File: config.mk
export PLATFORM = ihp-sg13g2
export DESIGN_NAME = alu
export DESIGN_NICKNAME = d
export VERILOG_FILES = /design/src/rtl/alu_pkg.sv /design/src/rtl/alu_flags_reg.sv /design/src/rtl/alu.sv
export SDC_FILE = /design/constraint.sdc
export NUM_CORES = 1
export LEC_CHECK = 0
export ABC_AREA = 1
export BUFFER_PORTS_ARGS = -buffer_cell sg13g2_buf_1
export CAP_MARGIN = 40
export CORE_MARGIN = 20
export CORE_UTILIZATION = 45
export CTS_CLUSTER_DIAMETER = 100
export DETAILED_ROUTE_END_ITERATION = 8
export PLACE_DENSITY = 0.71
export SETUP_SLACK_MARGIN = 0.15
export SYNTH_ARGS = -nofsm -noshare
export SYNTH_HDL_FRONTEND = slang
export SYNTH_SLANG_ARGS = --single-unit
File: constraint.sdc
create_clock -name i_clk -period 2.4 [get_ports i_clk]
set_clock_uncertainty 0.15 [all_clocks]
set_input_delay 0.48 -clock i_clk [delete_from_list [all_inputs] [get_ports i_clk]]
set_output_delay 0.48 -clock i_clk [all_outputs]
set_load 0.02 [all_outputs]
File: src/rtl/alu_pkg.sv
// alu_pkg: shared constants for the execute-stage ALU.
//   WORD      default operand/result width
//   OP_WIDTH  default opcode width
//   OP_*      opcode encodings understood by alu
package alu_pkg;

  localparam int WORD     = 8;
  localparam int OP_WIDTH = 3;

  localparam int OP_SUM   = 0;
  localparam int OP_SUB   = 1;
  localparam int OP_AND   = 2;
  localparam int OP_OR    = 3;
  localparam int OP_XOR   = 4;
  localparam int OP_SHL   = 5;
  localparam int OP_SHR   = 6;
  localparam int OP_PASSB = 7;

endpackage

File: src/rtl/alu_flags_reg.sv
// alu_flags_reg: two-bit status register holding zero/carry for later
// conditional instructions. Synchronous active-high reset wins over write.
//   i_clk       clock, rising edge
//   i_rst       synchronous reset, active high
//   i_we        capture i_zero/i_cf
//   i_zero      zero flag to capture
//   i_cf        carry flag to capture
//   o_zero_q    registered zero flag
//   o_cf_q      registered carry flag
module alu_flags_reg (
  input  logic i_clk,
  input  logic i_rst,
  input  logic i_we,
  input  logic i_zero,
  input  logic i_cf,
  output logic o_zero_q,
  output logic o_cf_q
);

  logic zero_q, zero_d;
  logic cf_q, cf_d;

  always_comb begin
    zero_d = zero_q;
    cf_d   = cf_q;
    if (i_we) begin
      zero_d = i_zero;
      cf_d   = i_cf;
    end
  end

  always_ff @(posedge i_clk) begin
    if (i_rst) begin
      zero_q <= 1'b0;
      cf_q   <= 1'b0;
    end else begin
      zero_q <= zero_d;
      cf_q   <= cf_d;
    end
  end

  assign o_zero_q = zero_q;
  assign o_cf_q   = cf_q;

endmodule

File: src/rtl/alu.sv
// alu: combinational WIDTH-bit integer ALU with a registered flag file.
//   i_clk       clock, used only by the flag register
//   i_rst       synchronous active-high reset of the flag register
//   i_a, i_b    unsigned operands
//   i_opcode    operation select (see alu_pkg OP_*)
//   i_flags_we  latch current o_zero/o_cf into the flag register
//   o_result    combinational result
//   o_zero      combinational, 1 iff o_result == 0
//   o_cf        combinational carry/borrow
//   o_zero_q    registered zero flag
//   o_cf_q      registered carry flag
module alu
  import alu_pkg::*;
#(
  parameter int WIDTH    = WORD,
  parameter int OP_WIDTH = alu_pkg::OP_WIDTH
) (
  input  logic                i_clk,
  input  logic                i_rst,
  input  logic [WIDTH-1:0]    i_a,
  input  logic [WIDTH-1:0]    i_b,
  input  logic [OP_WIDTH-1:0] i_opcode,
  input  logic                i_flags_we,
  output logic [WIDTH-1:0]    o_result,
  output logic                o_zero,
  output logic                o_cf,
  output logic                o_zero_q,
  output logic                o_cf_q
);

  logic             sub;
  logic [WIDTH:0]   sum_nc;
  logic [WIDTH-1:0] arith;
  logic             arith_cf;

  assign sub = (i_opcode == OP_WIDTH'(OP_SUB));

  // One shared adder computes a + (b ^ sub) without carry-in. Its carry-out
  // gives the flag directly: for subtract, ~carry(a + ~b) is 1 iff a <= b.
  // The +1 that completes the two's complement is added to the low word only,
  // so the flag keeps that "borrow-or-equal" meaning.
  assign sum_nc   = {1'b0, i_a} + {1'b0, i_b ^ {WIDTH{sub}}};
  assign arith    = sum_nc[WIDTH-1:0] + {{(WIDTH-1){1'b0}}, sub};
  assign arith_cf = sum_nc[WIDTH] ^ sub;

  always_comb begin
    o_result = '0;
    o_cf     = 1'b0;
    case (i_opcode)
      OP_WIDTH'(OP_SUM),
      OP_WIDTH'(OP_SUB): begin
        o_result = arith;
        o_cf     = arith_cf;
      end
      OP_WIDTH'(OP_AND):   o_result = i_a & i_b;
      OP_WIDTH'(OP_OR):    o_result = i_a | i_b;
      OP_WIDTH'(OP_XOR):   o_result = i_a ^ i_b;
      OP_WIDTH'(OP_SHL): begin
        o_result = {i_a[WIDTH-2:0], 1'b0};
        o_cf     = i_a[WIDTH-1];
      end
      OP_WIDTH'(OP_SHR): begin
        o_result = {1'b0, i_a[WIDTH-1:1]};
        o_cf     = i_a[0];
      end
      OP_WIDTH'(OP_PASSB): o_result = i_b;
      default: begin
        o_result = '0;
        o_cf     = 1'b0;
      end
    endcase
  end

  assign o_zero = (o_result == '0);

  alu_flags_reg u_flags (
    .i_clk    (i_clk),
    .i_rst    (i_rst),
    .i_we     (i_flags_we),
    .i_zero   (o_zero),
    .i_cf     (o_cf),
    .o_zero_q (o_zero_q),
    .o_cf_q   (o_cf_q)
  );

endmodule

File: ihp-sg13g2_excerpts/config.mk
# Excerpt of ihp-sg13g2/config.mk
# The design's config.mk overrides what is set with ?=.
export DONT_USE_CELLS += \
sg13g2_lgcp_1 \
sg13g2_sighold \
sg13g2_slgcp_1 \
sg13g2_dfrbp_2
export CORE_MARGIN ?= 17.5
export PLACE_DENSITY ?= 0.65
export MIN_ROUTING_LAYER    ?= Metal2
export MAX_ROUTING_LAYER    ?= Metal5
File: ihp-sg13g2_excerpts/tech.lef
# Excerpt of ihp-sg13g2/lef/sg13g2_tech.lef
LAYER Metal1
  TYPE ROUTING ;
  DIRECTION HORIZONTAL ;
  PITCH 0.42 ;
  WIDTH 0.16 ;
END Metal1
LAYER Metal2
  TYPE ROUTING ;
  DIRECTION VERTICAL ;
  PITCH 0.48 ;
  WIDTH 0.20 ;
END Metal2
LAYER Metal3
  TYPE ROUTING ;
  DIRECTION HORIZONTAL ;
  PITCH 0.42 ;
  WIDTH 0.20 ;
END Metal3
LAYER Metal4
  TYPE ROUTING ;
  DIRECTION VERTICAL ;
  PITCH 0.48 ;
  WIDTH 0.20 ;
END Metal4
LAYER Metal5
  TYPE ROUTING ;
  DIRECTION HORIZONTAL ;
  PITCH 0.42 ;
  WIDTH 0.20 ;
END Metal5
# Excerpt of ihp-sg13g2/lef/sg13g2_stdcell.lef
SITE CoreSite
  CLASS CORE ;
  SIZE 0.48 BY 3.78 ;
END CoreSite
File: ihp-sg13g2_excerpts/setRC.tcl
# Excerpt of ihp-sg13g2/setRC.tcl
# kohm/um and pF/um, for estimates until the routed wires are extracted.
set_layer_rc -layer Metal2 -resistance 2.53519E-03 -capacitance 1.69121E-04
set_layer_rc -layer Metal3 -resistance 1.54329E-03 -capacitance 1.82832E-04
set_layer_rc -layer Metal4 -resistance 6.31424E-04 -capacitance 1.66454E-04
set_layer_rc -layer Metal5 -resistance 6.84051E-04 -capacitance 8.57431E-05
set_wire_rc -signal -resistance 2.07259E-03 -capacitance 1.73072E-04
set_wire_rc -clock -resistance 2.48603E-03 -capacitance 1.44812E-04
File: ihp-sg13g2_excerpts/cells.lib
/* Excerpt of the cell library that the flow read, with its values unchanged. It holds, for a
   selection of cell families, the type with the most total area after synthesis of the first run.
   It also covers part of the worst setup path after synthesis of the first run. Some of that path's
   arcs have their delay table, in full. Other cells, attributes and tables are omitted. */
/* ihp-sg13g2/lib/sg13g2_stdcell_typ_1p20V_25C.lib */
library (sg13g2_stdcell_typ_1p20V_25C) {
  delay_model : table_lookup;
  capacitive_load_unit (1,pf);
  leakage_power_unit : "1pW";
  time_unit : "1ns";
  voltage_unit : "1V";
  nom_temperature : 25;
  nom_voltage : 1.2;
  operating_conditions (sg13g2_stdcell_typ_1p20V_25C) {
    process : 1;
    temperature : 25;
    voltage : 1.2;
  }
  lu_table_template (TIMING_DELAY_7x7ds1) {
    variable_1 : input_net_transition;
    variable_2 : total_output_net_capacitance;
  }
  cell (sg13g2_inv_1) {
    area : 5.4432;
    cell_leakage_power : 63.0032;
    pin (Y) {
      direction : "output";
      function : "!(A)";
    }
    pin (A) {
      direction : "input";
      capacitance : 0.00286745;
    }
  }
  cell (sg13g2_nand2_1) {
    area : 7.2576;
    cell_leakage_power : 81.2456;
    pin (Y) {
      direction : "output";
      function : "!(A*B)";
    }
    pin (A) {
      direction : "input";
      capacitance : 0.00288593;
    }
    pin (B) {
      direction : "input";
      capacitance : 0.00297812;
    }
  }
  cell (sg13g2_nand3b_1) {
    area : 12.7008;
    pin (Y) {
      direction : "output";
      function : "!(!A_N*B*C)";
      timing () {
        related_pin : "A_N";
        timing_sense : positive_unate;
        timing_type : combinational;
        cell_fall (TIMING_DELAY_7x7ds1) {
          index_1 ("0.0186, 0.0966, 0.174, 0.3294, 0.6408, 1.263, 2.5074");
          index_2 ("0.001, 0.0234, 0.039, 0.0648, 0.108, 0.18, 0.3");
          values ( \
            "0.0761481, 0.214057, 0.307378, 0.461502, 0.71923, 1.14883, 1.86472", \
            "0.107709, 0.245637, 0.339225, 0.493611, 0.751407, 1.18122, 1.89755", \
            "0.127132, 0.265134, 0.35891, 0.513288, 0.772956, 1.2013, 1.91731", \
            "0.155041, 0.292877, 0.386609, 0.541097, 0.799201, 1.22905, 1.94541", \
            "0.192686, 0.330485, 0.424028, 0.578499, 0.836764, 1.26663, 1.98261", \
            "0.239366, 0.381156, 0.473999, 0.627672, 0.88559, 1.31557, 2.03175", \
            "0.293573, 0.447047, 0.540555, 0.693723, 0.950757, 1.38022, 2.09688" \
          );
        }
      }
    }
    pin (A_N) {
      direction : "input";
      capacitance : 0.00222256;
    }
    pin (B) {
      direction : "input";
      capacitance : 0.00297309;
    }
    pin (C) {
      direction : "input";
      capacitance : 0.00298984;
    }
  }
  cell (sg13g2_nor2_2) {
    area : 10.8864;
    pin (Y) {
      direction : "output";
      function : "!(A+B)";
      timing () {
        related_pin : "A";
        timing_sense : negative_unate;
        timing_type : combinational;
        cell_rise (TIMING_DELAY_7x7ds1) {
          index_1 ("0.0186, 0.0966, 0.174, 0.3294, 0.6408, 1.263, 2.5074");
          index_2 ("0.001, 0.0234, 0.039, 0.0648, 0.108, 0.18, 0.3");
          values ( \
            "0.0393946, 0.106203, 0.15156, 0.226241, 0.351065, 0.55913, 0.905332", \
            "0.0627281, 0.136898, 0.183051, 0.258155, 0.383367, 0.591488, 0.938075", \
            "0.0745904, 0.16073, 0.209575, 0.286174, 0.411712, 0.620061, 0.966714", \
            "0.0886413, 0.198483, 0.254663, 0.338018, 0.468399, 0.678387, 1.02547", \
            "0.103554, 0.253653, 0.325128, 0.424193, 0.570256, 0.792368, 1.14477", \
            "0.12346, 0.326083, 0.422011, 0.551189, 0.728166, 0.984079, 1.36435", \
            "0.151259, 0.4223, 0.551574, 0.725507, 0.961217, 1.27751, 1.72753" \
          );
        }
      }
    }
    pin (A) {
      direction : "input";
      capacitance : 0.00580332;
    }
    pin (B) {
      direction : "input";
      capacitance : 0.00560432;
    }
  }
  cell (sg13g2_o21ai_1) {
    area : 9.072;
    cell_leakage_power : 126.64;
    pin (Y) {
      direction : "output";
      function : "!((A1+A2)*B1)";
    }
    pin (A1) {
      direction : "input";
      capacitance : 0.00337155;
    }
    pin (A2) {
      direction : "input";
      capacitance : 0.0033406;
    }
    pin (B1) {
      direction : "input";
      capacitance : 0.00320963;
    }
  }
  cell (sg13g2_xnor2_1) {
    area : 14.5152;
    cell_leakage_power : 194.767;
    pin (Y) {
      direction : "output";
      function : "!(A^B)";
    }
    pin (A) {
      direction : "input";
      capacitance : 0.00562179;
    }
    pin (B) {
      direction : "input";
      capacitance : 0.00508831;
    }
  }
}
* Yosys cells after proc, flatten, opt, wreduce, memory -nomap -nowiden
Cells that the tools add are included.
** Cells by class
- $add $sub $neg :: 2
- Equal/unequal tests :: 7
- Multiplexer cells :: 2
- Bitwise logic cells :: 5
- Reduce and logical (&&, ||, !) cells :: 3
** Operators with widths (number)
- one-hot mux 8 bit (7 select lines) :: 1
- XOR 8 bit :: 2
- == test 3 bit, second input constant :: 4
- adder 8 x 8 -> 9 bit :: 1
- adder 8 x 1 -> 8 bit :: 1
- AND 8 bit :: 1
- zero test 8 bit :: 1
- bitwise OR 8 bit :: 1
- == test 3 x 2 -> 1 bit, second input constant :: 2
- == test 3 x 1 -> 1 bit, second input constant :: 1
- zero test 3 bit :: 1
- one-hot mux 1 bit (3 select lines) :: 1
- OR reduction 2 bit :: 1
- XOR 1 bit :: 1
** Word-level totals
- Flip-flop bits (word level) :: 2
- Input port bits :: 22
- Output and inout port bits :: 12
- Logic and storage cells :: 21

* Depth between registers and ports, before layout
Gate-level depths: netlist of the first run.
- Depth after elaboration :: 6
- Gate-level depth with buffers :: 22
- Gate-level depth less buffers :: 22

* Cells and area by module
From an unflattened synthesis of the first run, not the netlist that was laid out.
** Second synthesis, totals
- Cell total of the unflattened synthesis :: 204
- Area, all modules :: 1873.9 um^2
** By module, submodules not included
- alu :: times used 1, cells an instance 187, area each 1654.4 um^2, seq. area each 0.0 um^2
- alu_flags_reg :: times used 1, cells an instance 17, area each 219.5 um^2, seq. area each 98.0 um^2

* Worst setup path before layout of the first run
Ideal clock, no wire load.
- Path kind :: input port to output port
- Start :: input port i_opcode[0]
- End :: output port o_zero
- Arrival :: 2.046 ns
- Required time :: 1.770 ns
- Setup slack :: -0.276 ns
- Stages :: 15
- Path buffers :: 1
- Cells stage by stage :: buf_4 > nand2_2 > xnor2_1 > xnor2_1 > nor2_1 > nand3b_1 > nor2_2 > nand3b_1 > nand3_1 > nand2_1 > nor2b_1 > nand3_1 > nor2_2 > nand3_1 > inv_1
** Between the ends
- Longest elaborated chain between the ends :: 6
- Elaborated cells between the ends (all ways) :: 14
- Those cells by class :: 2 x add/sub; 7 x eq/ne; 1 x mux; 1 x bitwise; 3 x reduce/logical
** RTL lines
- start: declaration :: RTL line alu.sv:22 : input logic [OP_WIDTH-1:0] i_opcode,
- == test 3 x 1 -> 1 bit :: RTL line alu.sv:36, alu.sv:49
- XOR 8 bit :: RTL line alu.sv:42 : assign sum_nc = {1'b0, i_a} + {1'b0, i_b ^ {WIDTH{sub}}};
- adder 8 x 8 -> 9 bit :: RTL line alu.sv:42
- adder 8 x 1 -> 8 bit :: RTL line alu.sv:43 : assign arith = sum_nc[WIDTH-1:0] + {{(WIDTH-1){1'b0}}, sub};
- one-hot mux 8 bit (7 select lines) (*) :: RTL line alu.sv:49 : case (i_opcode)
- named net o_result[4] :: RTL line alu.sv:24 : output logic [WIDTH-1:0] o_result,
- zero test 8 bit (*) :: RTL line alu.sv:74 : assign o_zero = (o_result == '0);
- end: declaration :: RTL line alu.sv:25 : output logic o_zero,
The timed path passes the listed nets; every way through them passes the cells marked *.

* Worst setup path in the final report of the first run
- Start :: input port i_opcode[1]
- End :: output port o_zero
** Between the ends
- Longest elaborated chain between the ends :: 6
- Elaborated cells between the ends (all ways) :: 14
- Those cells by class :: 2 x add/sub; 7 x eq/ne; 1 x mux; 1 x bitwise; 3 x reduce/logical
** RTL lines (RTL line)
- == test 3 x 1 -> 1 bit :: alu.sv:36, alu.sv:49
- XOR 8 bit :: alu.sv:42
- adder 8 x 8 -> 9 bit :: alu.sv:42
- adder 8 x 1 -> 8 bit :: alu.sv:43
- one-hot mux 8 bit (7 select lines) (*) :: alu.sv:49
- zero test 8 bit (*) :: alu.sv:74
Every way passes the cells marked *; elsewhere a longest branch is shown, timed or not.

* The excerpt's cells in the synthesized netlist of the first run
** Instances and area
- nand2_1 :: number 38, area of all instances 275.8 um^2
- inv_1 :: number 36, area of all instances 196.0 um^2
- xnor2_1 :: number 13, area of all instances 188.7 um^2
- o21ai_1 :: number 19, area of all instances 172.4 um^2
- nor2_2 :: number 3, area of all instances 32.7 um^2
- nand3b_1 :: number 2, area of all instances 25.4 um^2
- other types (17) :: number 90, area of all instances 923.2 um^2
- total :: number 201, area of all instances 1814.1 um^2

* Cell delays on the worst setup path before layout of the first run
Ideal clock, no wire load.
** Launch
- Path kind :: input port to output port
- Arrival at the input port :: 0.4800 ns
** Arcs
- buf_4 :: pins A -> X, edges rise -> rise, slew at the input 0.0000 ns, fanout 8, load capacitance 0.0272 pF, arc delay 0.0822 ns, output arrival 0.5622 ns
- nand2_2 :: pins B -> Y, edges rise -> fall, slew at the input 0.0433 ns, fanout 10, load capacitance 0.0470 pF, arc delay 0.1454 ns, output arrival 0.7076 ns
- xnor2_1 :: pins B -> Y, edges fall -> rise, slew at the input 0.1497 ns, fanout 2, load capacitance 0.0080 pF, arc delay 0.1354 ns, output arrival 0.8430 ns
- xnor2_1 :: pins B -> Y, edges rise -> rise, slew at the input 0.1143 ns, fanout 2, load capacitance 0.0090 pF, arc delay 0.1309 ns, output arrival 0.9739 ns
- nor2_1 :: pins A -> Y, edges rise -> fall, slew at the input 0.1155 ns, fanout 2, load capacitance 0.0044 pF, arc delay 0.0668 ns, output arrival 1.0407 ns
- nand3b_1 :: pins A_N -> Y, edges fall -> fall, slew at the input 0.0429 ns, fanout 4, load capacitance 0.0151 pF, arc delay 0.1726 ns, output arrival 1.2134 ns
- nor2_2 :: pins A -> Y, edges fall -> rise, slew at the input 0.1515 ns, fanout 2, load capacitance 0.0054 pF, arc delay 0.0873 ns, output arrival 1.3007 ns
- nand3b_1 :: pins C -> Y, edges rise -> fall, slew at the input 0.0545 ns, fanout 3, load capacitance 0.0088 pF, arc delay 0.1202 ns, output arrival 1.4209 ns
- nand3_1 :: pins B -> Y, edges fall -> rise, slew at the input 0.1018 ns, fanout 1, load capacitance 0.0029 pF, arc delay 0.0650 ns, output arrival 1.4859 ns
- nand2_1 :: pins A -> Y, edges rise -> fall, slew at the input 0.0456 ns, fanout 2, load capacitance 0.0228 pF, arc delay 0.1360 ns, output arrival 1.6219 ns
- nor2b_1 :: pins A -> Y, edges fall -> rise, slew at the input 0.1439 ns, fanout 1, load capacitance 0.0029 pF, arc delay 0.0793 ns, output arrival 1.7013 ns
- nand3_1 :: pins A -> Y, edges rise -> fall, slew at the input 0.0659 ns, fanout 1, load capacitance 0.0058 pF, arc delay 0.0904 ns, output arrival 1.7916 ns
- nor2_2 :: pins A -> Y, edges fall -> rise, slew at the input 0.0832 ns, fanout 1, load capacitance 0.0029 pF, arc delay 0.0650 ns, output arrival 1.8566 ns
- nand3_1 :: pins A -> Y, edges rise -> fall, slew at the input 0.0459 ns, fanout 2, load capacitance 0.0059 pF, arc delay 0.0833 ns, output arrival 1.9399 ns
- inv_1 :: pins A -> Y, edges fall -> rise, slew at the input 0.0814 ns, fanout 1, load capacitance 0.0200 pF, arc delay 0.1065 ns, output arrival 2.0464 ns
** At the end point
- Arrival :: 2.0464 ns
- Required time :: 1.7700 ns
- Setup slack :: -0.2764 ns

==> run metrics, run 1 <==
sequential share of power=between 10% and 20%; GRT overflow=0; worst hold slack=0.1864 ns; slew of the pin with the lowest slew margin=0.2485 ns; commonest non-fill, non-tap cell in the layout=buf_1; Comb power frac=about three quarters; initial antenna violation count=0; synthesized cell area=approximately 0.0018 mm^2; Final period util=123.8%; fin crit period=just under 3 ns; clk buf depth=2; Clk Latency, worst-skew pair=around 0.13 ns; Worst VDD drop=roughly 1.7 mV; largest family of logic cells by synthesized area=simple AND/OR/NAND/NOR gates; gp weighted congestion=a little over 0.5; Core Box Area=0.003803 mm^2; via density per instance=~5.2; Netlist cell types=23; Ys Warns=1; max-fanout violation count=0; largest net degree at the start of global routing=8; RSZ-0062 raised after global routing=yes; Leak=slightly below 70 nW; pwr/cell area=112.4 mW/mm^2; Die W=103.5 um; Clock H-tree levels=1; diode count=0; failing checks=negative setup slack; cell-internal power=roughly 0.20 mW; TritonRoute pass-1 iters=4; crit-path cells=buf_16 -> nor2_2 -> nand2_2 -> buf_1 -> nand2_1 -> a21oi_1 -> nand2_1 -> nand2_2 -> nand2_2 -> nand2_2 -> xnor2_1 -> buf_1 -> buf_1 -> buf_1 -> o21ai_1 -> a21oi_2 -> nor3_2 -> nor2b_2 -> nand3_1 -> nor2_2 -> nand3_1 -> inv_2 -> buf_8; Final Setup Violations=8; Setup Crit Path Kind=in -> out; Yosys top cell area share=around 15%; Area Growth Syn to Fin=67.90%; DRT iter0 DRCs=between 100 and 150; number of global-route vias before repair=between 1,500 and 2,000; DPL Wire Length=~4200 um; Clock power frac=between 10% and 20%; Fin. Hold Viols=0; Worst Reg-to-Reg Cells=2; multi-input gate area in the final layout=0.001551 mm^2; full die area=approximately 0.011 mm^2; CTS Hold Bufs=0; Die Ht=between 100 and 150 um; via count=1,732; Routed WL=around 5400 um; # DRC=0; register area share after synthesis=roughly 5.4%; CP Max Fanout=5; max_cap viols=0; final worst setup slack=-0.5706 ns; switching share of total power=between 40% and 50%; I/O Buffers=33; initial core utilization=47.71%; Data required, critical path=roughly 1.8 ns; Fmax=roughly 0.34 GHz; Filler cells=about 190; Core Rows=16; Final Slew Violations=0; leading area contributor after synthesis=nand2_1; post-synthesis register bit count=2; Compound-Gate Fraction of Synth Area=between 15 and 20%; XOR/XNOR share of the synthesized area=a little over a tenth; Design Power=0.3423 mW; Placement Setup Slack=-0.5222 ns; NetSw=about 0.14 mW; Worst path slowest cell=xnor2_1; GRT Resource Usage Total=just under 7%; Mapped Avg Cell Area=~9 um^2; share of cells above drive strength 1=between 10% and 20%; Worst-path clk slew=roughly 0.020 ns; max incr delay on CP=approximately 0.14 ns; top-level I/O count=34; first-pass GRT wire length=between 8000 and 9000 um; most used cells in the layout excluding fill and tap cells=buf_1, inv_1, nand2_1; Slew HR=approximately nine tenths; mux share of post-synthesis cell area=0%; Clock Sinks=2; Hold Crit Depth=2; top post-synthesis cells by area=nand2_1, inv_1, xnor2_1; clock tree from TritonCTS=built; Sequential cell area=97.98 um^2; Mapped Cells=201; CTS Root Cell=buf_2; outcome=complete, but fails checks; Worst setup EP type=output port; Arr. time, crit path=2.34 ns; tap cells=0; nets=between 300 and 400; CP Launch Type=primary input; wire per inst=~16 um; prevailing post-synth register cell=dfrbpq_1; cts bufs inserted=3; Simple-Gate Fraction of Synth Area=approximately 52%; post-route ant nets=0; Worst Hold Class=reg -> reg
[cells by family after synthesis]
family | Yosys count
xor gates and xnor gates | 13
buffers and inverters | 38
DFF | 2
and+or+nand+nor | 112
other | 1
AOI/OAI and AO/OA | 35
[metrics by stage]
| stage | utilization, % | cells | cell area (um^2) | setup TNS (ns) |
|---|---|---|---|---|
| 5_1_grt | 80.11 | 334 | 3046 | -4.120 |
| 4_1_cts | 76.62 | 324 | 2914 | -2.065 |
| 2_1_floorplan | - | 202 | 1869 | -0.4971 |
| 6_report | 80.11 | 334 | 3046 | -2.764 |
| 3_3_place_gp | 69.23 | 308 | 2633 | -1.915 |
| 3_5_place_dp | 69.23 | 308 | 2633 | -2.414 |
[what timing repair did]
item | CTS | global route
setup buffers | 13 | 10
pin swaps | 20 | 18
setup endpoints to repair | 10 | 11
cloned | 0 | 0
resized for setup | 23 | 9
endpoints found under the hold margin | 0 | 0
[synthesized netlist by cell type (all sizes together) (3+ instances only)]
cell type / count
nand2: 45
inv: 36
nor2: 24
nand3: 19
o21ai: 19
xnor2: 13
a22oi: 9
nor3: 8
nor4: 5
a21oi: 4
nand2b: 4
nor2b: 3
[state kept, by name (all words and copies together) (netlist names)]
| register | flops |
|---|---|
| u_flags.o_zero_q | 1 |
| u_flags.o_cf_q | 1 |
[critical path: cells and delay by family]
kind	cells	cell delay, ns
AND/OR/NAND/NOR	12	0.99
AO/OA/AOI/OAI	3	0.22
XOR/XNOR	1	0.14
buffers and inverters	7	0.52
[metal layers]
layer   global-route usage (%)  wire, um  up-vias
Metal5                       0         0        -
Metal4                  0.2749       334        0
Metal3                   9.595      2131       74
Metal2                   19.19      2981      733
Metal1                       -         -      925
[worst paths after layout]
kind                                 start                       endpoint  slack, ns
max                            i_opcode[1]                         o_zero      -0.57
min            u_flags.o_cf_q$_SDFFE_PP0P_    u_flags.o_cf_q$_SDFFE_PP0P_       0.19
max reg2reg  u_flags.o_zero_q$_SDFFE_PP0P_  u_flags.o_zero_q$_SDFFE_PP0P_       1.80
min reg2reg    u_flags.o_cf_q$_SDFFE_PP0P_    u_flags.o_cf_q$_SDFFE_PP0P_       0.19
[power by group through the flow]
stage          sequential (mW)  clock (mW)  combinational, mW
2_1_floorplan           0.0495           0              0.123
3_3_place_gp            0.0483           0              0.198
3_5_place_dp            0.0484           0              0.202
4_1_cts                 0.0481      0.0350              0.235
5_1_grt                 0.0481      0.0380              0.285
6_report                0.0481      0.0348              0.259
[cell type report]
| type | count | area share, % |
|---|---|---|
| Multi-Input combinational cell | 160 | 50.92 |
| Timing Repair Buffer | 131 | 37.88 |
| Inverter | 36 | 6.611 |
| Sequential cell | 2 | 3.216 |
| Clock buffer | 3 | 0.8934 |
| Tie cell | 2 | 0.4765 |
(Power assumes the default switching activity.)
==> run 2: changes to the inputs <==
Settings changed: PLACE_DENSITY 0.71 to 0.72.
==> run 2 against run 1 <==
Net effect: the run still ends with negative setup slack unresolved; global-route usage is 0.14 points higher; die area unchanged; core utilization decreased by 1.2 points; routed wire length is 0.62% higher; sequential cell count is the same; non-clock buffer count decreased by 8; final area fell by 1.5%; critical path depth is 5 lower.
==> run metrics, run 2 (synthesis results as in run 1) <==
outcome=complete, but fails checks; failing checks=negative setup slack; Die Ht=around 100 um; largest net degree at the start of global routing=6; Clk Latency, worst-skew pair=about 0.13 ns; clock tree from TritonCTS=built; cts bufs inserted=3; Clock Sinks=2; design area=about 0.0030 mm^2; tap cells=0; max incr delay on CP=0.20 ns; Core Box Area=0.003803 mm^2; Worst VDD drop=1.322 mV; commonest non-fill, non-tap cell in the layout=buf_1; via count=around 1,700; pwr/cell area=111.4 mW/mm^2; Clock H-tree levels=1; Setup Crit Path Kind=in -> out; GRT Resource Usage Total=a little over 7%; most used cells in the layout excluding fill and tap cells=buf_1, inv_1, nand2_1; number of global-route vias before repair=about 1,600; TritonRoute pass-1 iters=4; via density per instance=between 5 and 6; full die area=between 0.01 and 0.015 mm^2; Arr. time, crit path=2.24 ns; CP Launch Type=primary input; post-route ant nets=0; Worst-path clk slew=around 0.03 ns; RSZ-0062 raised after global routing=yes; Final Slew Violations=0; diode count=0; Routed WL=between 5000 and 6000 um; GRT overflow=0; fin crit period=2.873 ns; max-fanout violation count=0; final worst setup slack=-0.4728 ns; Final Setup Violations=8; clk buf depth=2; Slew HR=between 90% and 100%; Fin. Hold Viols=0; Data required, critical path=between 1.5 and 2 ns; first-pass GRT wire length=~8800 um; Area Growth Syn to Fin=65.30%; Worst Hold Class=reg -> reg; nets=between 300 and 400; I/O Buffers=33; share of cells above drive strength 1=~17%; Worst setup EP type=output port; # DRC=0; Buf/Inv on CP=4; CTS Root Cell=buf_2; initial antenna violation count=0; Cell Area, Placed=between 0.002 and 0.003 mm^2; Design Power=0.3341 mW; initial core utilization=approximately 48%; Crit path max-delay family=simple AND/OR/NAND/NOR gates; top-level I/O count=34; gp weighted congestion=slightly below 0.5; crit-path cells=buf_16 -> nor2_2 -> nand2_2 -> xnor2_1 -> xnor2_1 -> nor2_1 -> nand3b_1 -> nor2_2 -> nand3b_1 -> buf_1 -> nand3_1 -> nand2_2 -> nor2b_2 -> nand3_1 -> nor2_2 -> nand3_1 -> inv_2 -> buf_8; max_cap viols=0; Leak=approximately 76 nW; DPL Wire Length=about 4400 um; Worst path slowest cell=nand3b_1; Fmax=0.3481 GHz; CP Max Fanout=4; slew of the pin with the lowest slew margin=between 0.2 and 0.25 ns; Final period util=119.7%; CTS Hold Bufs=0; DRT iter0 DRCs=150; wire per inst=about 17 um; Core Rows=16; Die W=between 100 and 150 um; setup TNS=-2.297 ns
run 2: power by group:
group          switching (mW)  internal (mW)
Clock                  0.0114         0.0242
Combinational           0.131          0.119
Sequential           0.000507         0.0475
Total                   0.143          0.191
run 2: layout make-up:
class / count / area, um^2
multi-input combinational: 160 / 1571
timing repair buffer: 123 / 1089
fill: 174 / 803.8
inverter: 36 / 199.6
sequential: 2 / 97.98
clock buffer: 3 / 27.22
tie: 2 / 14.52
run 2: worst reg2reg max path, stage by stage (launching register included):
cell	delay, ns
dfrbpq_1	0.17
o21ai_1	0.11
a21oi_2	0.05
run 2: layer usage:
layer | vias up | wire, um | GRT usage (%)
Metal3 | 86 | 2088 | 9.932
Metal2 | 717 | 2969 | 19.06
Metal5 | - | 0 | 0
Metal1 | 906 | - | -
Metal4 | 0 | 423 | 0.5955
run 2: path summary, 6_finish.rpt:
path                                                     from                             to  slack, ns  cells after the start
worst min register to register    u_flags.o_cf_q$_SDFFE_PP0P_    u_flags.o_cf_q$_SDFFE_PP0P_       0.18                      2
worst min-delay path              u_flags.o_cf_q$_SDFFE_PP0P_    u_flags.o_cf_q$_SDFFE_PP0P_       0.18                      2
worst max-delay path                              i_opcode[1]                         o_zero      -0.47                     18
worst max register to register  u_flags.o_zero_q$_SDFFE_PP0P_  u_flags.o_zero_q$_SDFFE_PP0P_       1.80                      2
run 2: what timing repair did:
| item | CTS | global route |
|---|---|---|
| hold endpoints to repair | 0 | 0 |
| endpoints found under the setup margin | 9 | 10 |
| resized for setup | 24 | 12 |
| setup buffers | 10 | 8 |
| pin swaps | 20 | 12 |
run 2: metrics by stage:
stage / hold slack [ns] / utilization, % / setup slack, ns / cells
2_1_floorplan: 0.2063 / - / -0.2454 / 202
3_3_place_gp: 0.1584 / 68.56 / -0.4212 / 305
3_5_place_dp: 0.1666 / 68.56 / -0.4625 / 305
4_1_cts: 0.1807 / 75.24 / -0.4185 / 318
5_1_grt: 0.2042 / 78.86 / -0.6774 / 326
6_report: 0.1794 / 78.86 / -0.4728 / 326
==> run 3: changes to the inputs <==
Settings changed: CORE_UTILIZATION 45 to 25, MAX_ROUTING_LAYER set to Metal4, PLACE_DENSITY 0.72 to 0.45, REMOVE_ABC_BUFFERS set to 1.
==> run 3 against run 2 <==
Net effect: the flow still finishes with violations (negative setup slack); clock-buffer cell count did not move; sequential share of layout area barely moved; clock power grew 59%; global-route usage is 0.78 points lower; sequential power about the same; highest routed layer unchanged.
==> run metrics, run 3 (synthesis results as in run 1) <==
outcome=complete, but fails checks; failing checks=negative setup slack; Final period util=120.1%; Worst Hold Class=reg -> reg; most used cells in the layout excluding fill and tap cells=buf_1, inv_1, nand2_1; slew of the pin with the lowest slew margin=0.2258 ns; Data required, critical path=between 1.5 and 2 ns; Slew HR=around nine tenths; Die W=between 100 and 150 um; first-pass GRT wire length=8424 um; Fmax=between 0.3 and 0.4 GHz; post-route ant nets=0; cts bufs inserted=3; final worst setup slack=-0.4816 ns; max-fanout violation count=0; diode count=0; switching share of total power=between 30 and 40%; share of cells above drive strength 1=16.05%; DPL Wire Length=~4500 um; Core Box Area=between 0.006 and 0.007 mm^2; cell-internal power=roughly 0.21 mW; clock tree from TritonCTS=built; Clock power frac=between 10% and 20%; Setup Crit Path Kind=in -> out; pwr/cell area=116.7 mW/mm^2; setup TNS=-2.208 ns; Die Ht=approximately 130 um; Area Growth Syn to Fin=64.10%; Util after Layout=44.15%; sequential share of power=between 10 and 15%; via count=between 1,500 and 2,000; DRT iter0 DRCs=31; clk buf depth=2; commonest non-fill, non-tap cell in the layout=buf_1; nets=348; Clk Latency, worst-skew pair=about 0.15 ns; Routed WL=5255 um; Reg2Reg Setup Slack=1.80 ns; Final Setup Violations=7; initial antenna violation count=0; Placement Setup Slack=-0.5292 ns; Worst VDD drop=~1.7 mV; Arr. time, crit path=~2.3 ns; Worst-path clk slew=0.02 ns; Fin. Hold Viols=0; via density per instance=~4.7; tap cells=0; full die area=0.01567 mm^2; Clock Sinks=2; Worst setup EP type=output port; Final Slew Violations=0; max_cap viols=0; GRT Resource Usage Total=under 10%; TritonRoute pass-1 iters=4; top-level I/O count=34; largest net degree at the start of global routing=8; Filler cells=478; GRT overflow=0; wire per inst=between 15 and 20 um; Core Rows=21; fin crit period=roughly 2.9 ns; Clock H-tree levels=1; NetSw=between 0.1 and 0.15 mW; RSZ-0062 raised after global routing=yes; Leak=between 200 and 250 nW; I/O Buffers=33; initial core utilization=a little over a quarter; CP Max Fanout=4; CTS Root Cell=buf_4; gp weighted congestion=~0.64; # DRC=0; number of global-route vias before repair=roughly 1,600; CP Launch Type=primary input; Comb power frac=between 60% and 70%; CTS Hold Bufs=0
==> run 3: cell types whose count changed in the layout (fill, tap and decap cells not counted), moves of 3 or more <==
cell	before	now
nand2_1	24	27
buf_2	15	11
buf_4	0	4
nand2_2	21	18
==> run 3: what timing repair did <==
item / in CTS / in global routing
setup endpoints to repair: 10 / 10
resized for setup: 27 / 14
endpoints found under the hold margin: 0 / 0
gates cloned: 0 / 0
pin swaps: 17 / 23
setup buffers: 7 / 8
==> run 3: final cells by class <==
class | count | area, um^2 | area share, %
multi-input cells | 160 | 1560 | 52.41
repair buffers | 121 | 1063 | 35.71
inverters | 36 | 197.8 | 6.642
flip-flops and latches | 2 | 97.98 | 3.291
clock buffers | 3 | 43.55 | 1.463
tie cells | 2 | 14.52 | 0.4875
==> run 3: critical path: stages <==
cell      delay (ns)
buf_16          0.06
nor2_2          0.07
nand2_2         0.11
buf_4           0.11
buf_1           0.08
xnor2_1         0.11
xnor2_1         0.14
nand2_1         0.09
nand2_2         0.04
buf_1           0.07
nor2_1          0.04
nand3b_1        0.18
nor2_2          0.09
buf_1           0.08
inv_2           0.03
nand3_1         0.04
nand3_1         0.11
nor2_2          0.08
nand3_1         0.09
inv_1           0.07
buf_8           0.08
==> run 3: per-layer routing <==
layer	vias to the layer above	part of all wire [%]	track usage, %	wire [um]
Metal1	902	-	-	-
Metal2	617	53	10.53	2771
Metal3	6	47	7.825	2457
Metal4	0	0.49	0	26
Metal5	-	0	-	0
==> run 3: through the flow <==
step | instances | power (mW) | cell area (um^2) | hold WS, ns
after floorplan | 200 | 0.1631 | 1798 | 0.2063
after detailed placement | 306 | 0.2427 | 2575 | 0.1650
after CTS | 316 | 0.3250 | 2809 | 0.1734
after global placement | 306 | 0.2424 | 2575 | 0.1590
final | 324 | 0.3475 | 2977 | 0.1871
after global routing | 324 | 0.3776 | 2977 | 0.2084
==> run 3: power groups by stage <==
| stage | clock network, mW | logic (mW) | registers [mW] |
|---|---|---|---|
| 2_1_floorplan | 0 | 0.114 | 0.0495 |
| 4_1_cts | 0.0580 | 0.219 | 0.0482 |
| 5_1_grt | 0.0597 | 0.270 | 0.0483 |
| 6_report | 0.0567 | 0.243 | 0.0481 |
| 3_5_place_dp | 0 | 0.194 | 0.0485 |
| 3_3_place_gp | 0 | 0.194 | 0.0485 |
==> run 3: worst paths after layout <==
check | startpoint | end | depth (start not counted)
worst max-delay path | i_opcode[1] | o_zero | 21
worst min-delay path | u_flags.o_zero_q$_SDFFE_PP0P_ | u_flags.o_zero_q$_SDFFE_PP0P_ | 2
worst max register to register | u_flags.o_cf_q$_SDFFE_PP0P_ | u_flags.o_cf_q$_SDFFE_PP0P_ | 2
worst min register to register | u_flags.o_zero_q$_SDFFE_PP0P_ | u_flags.o_zero_q$_SDFFE_PP0P_ | 2
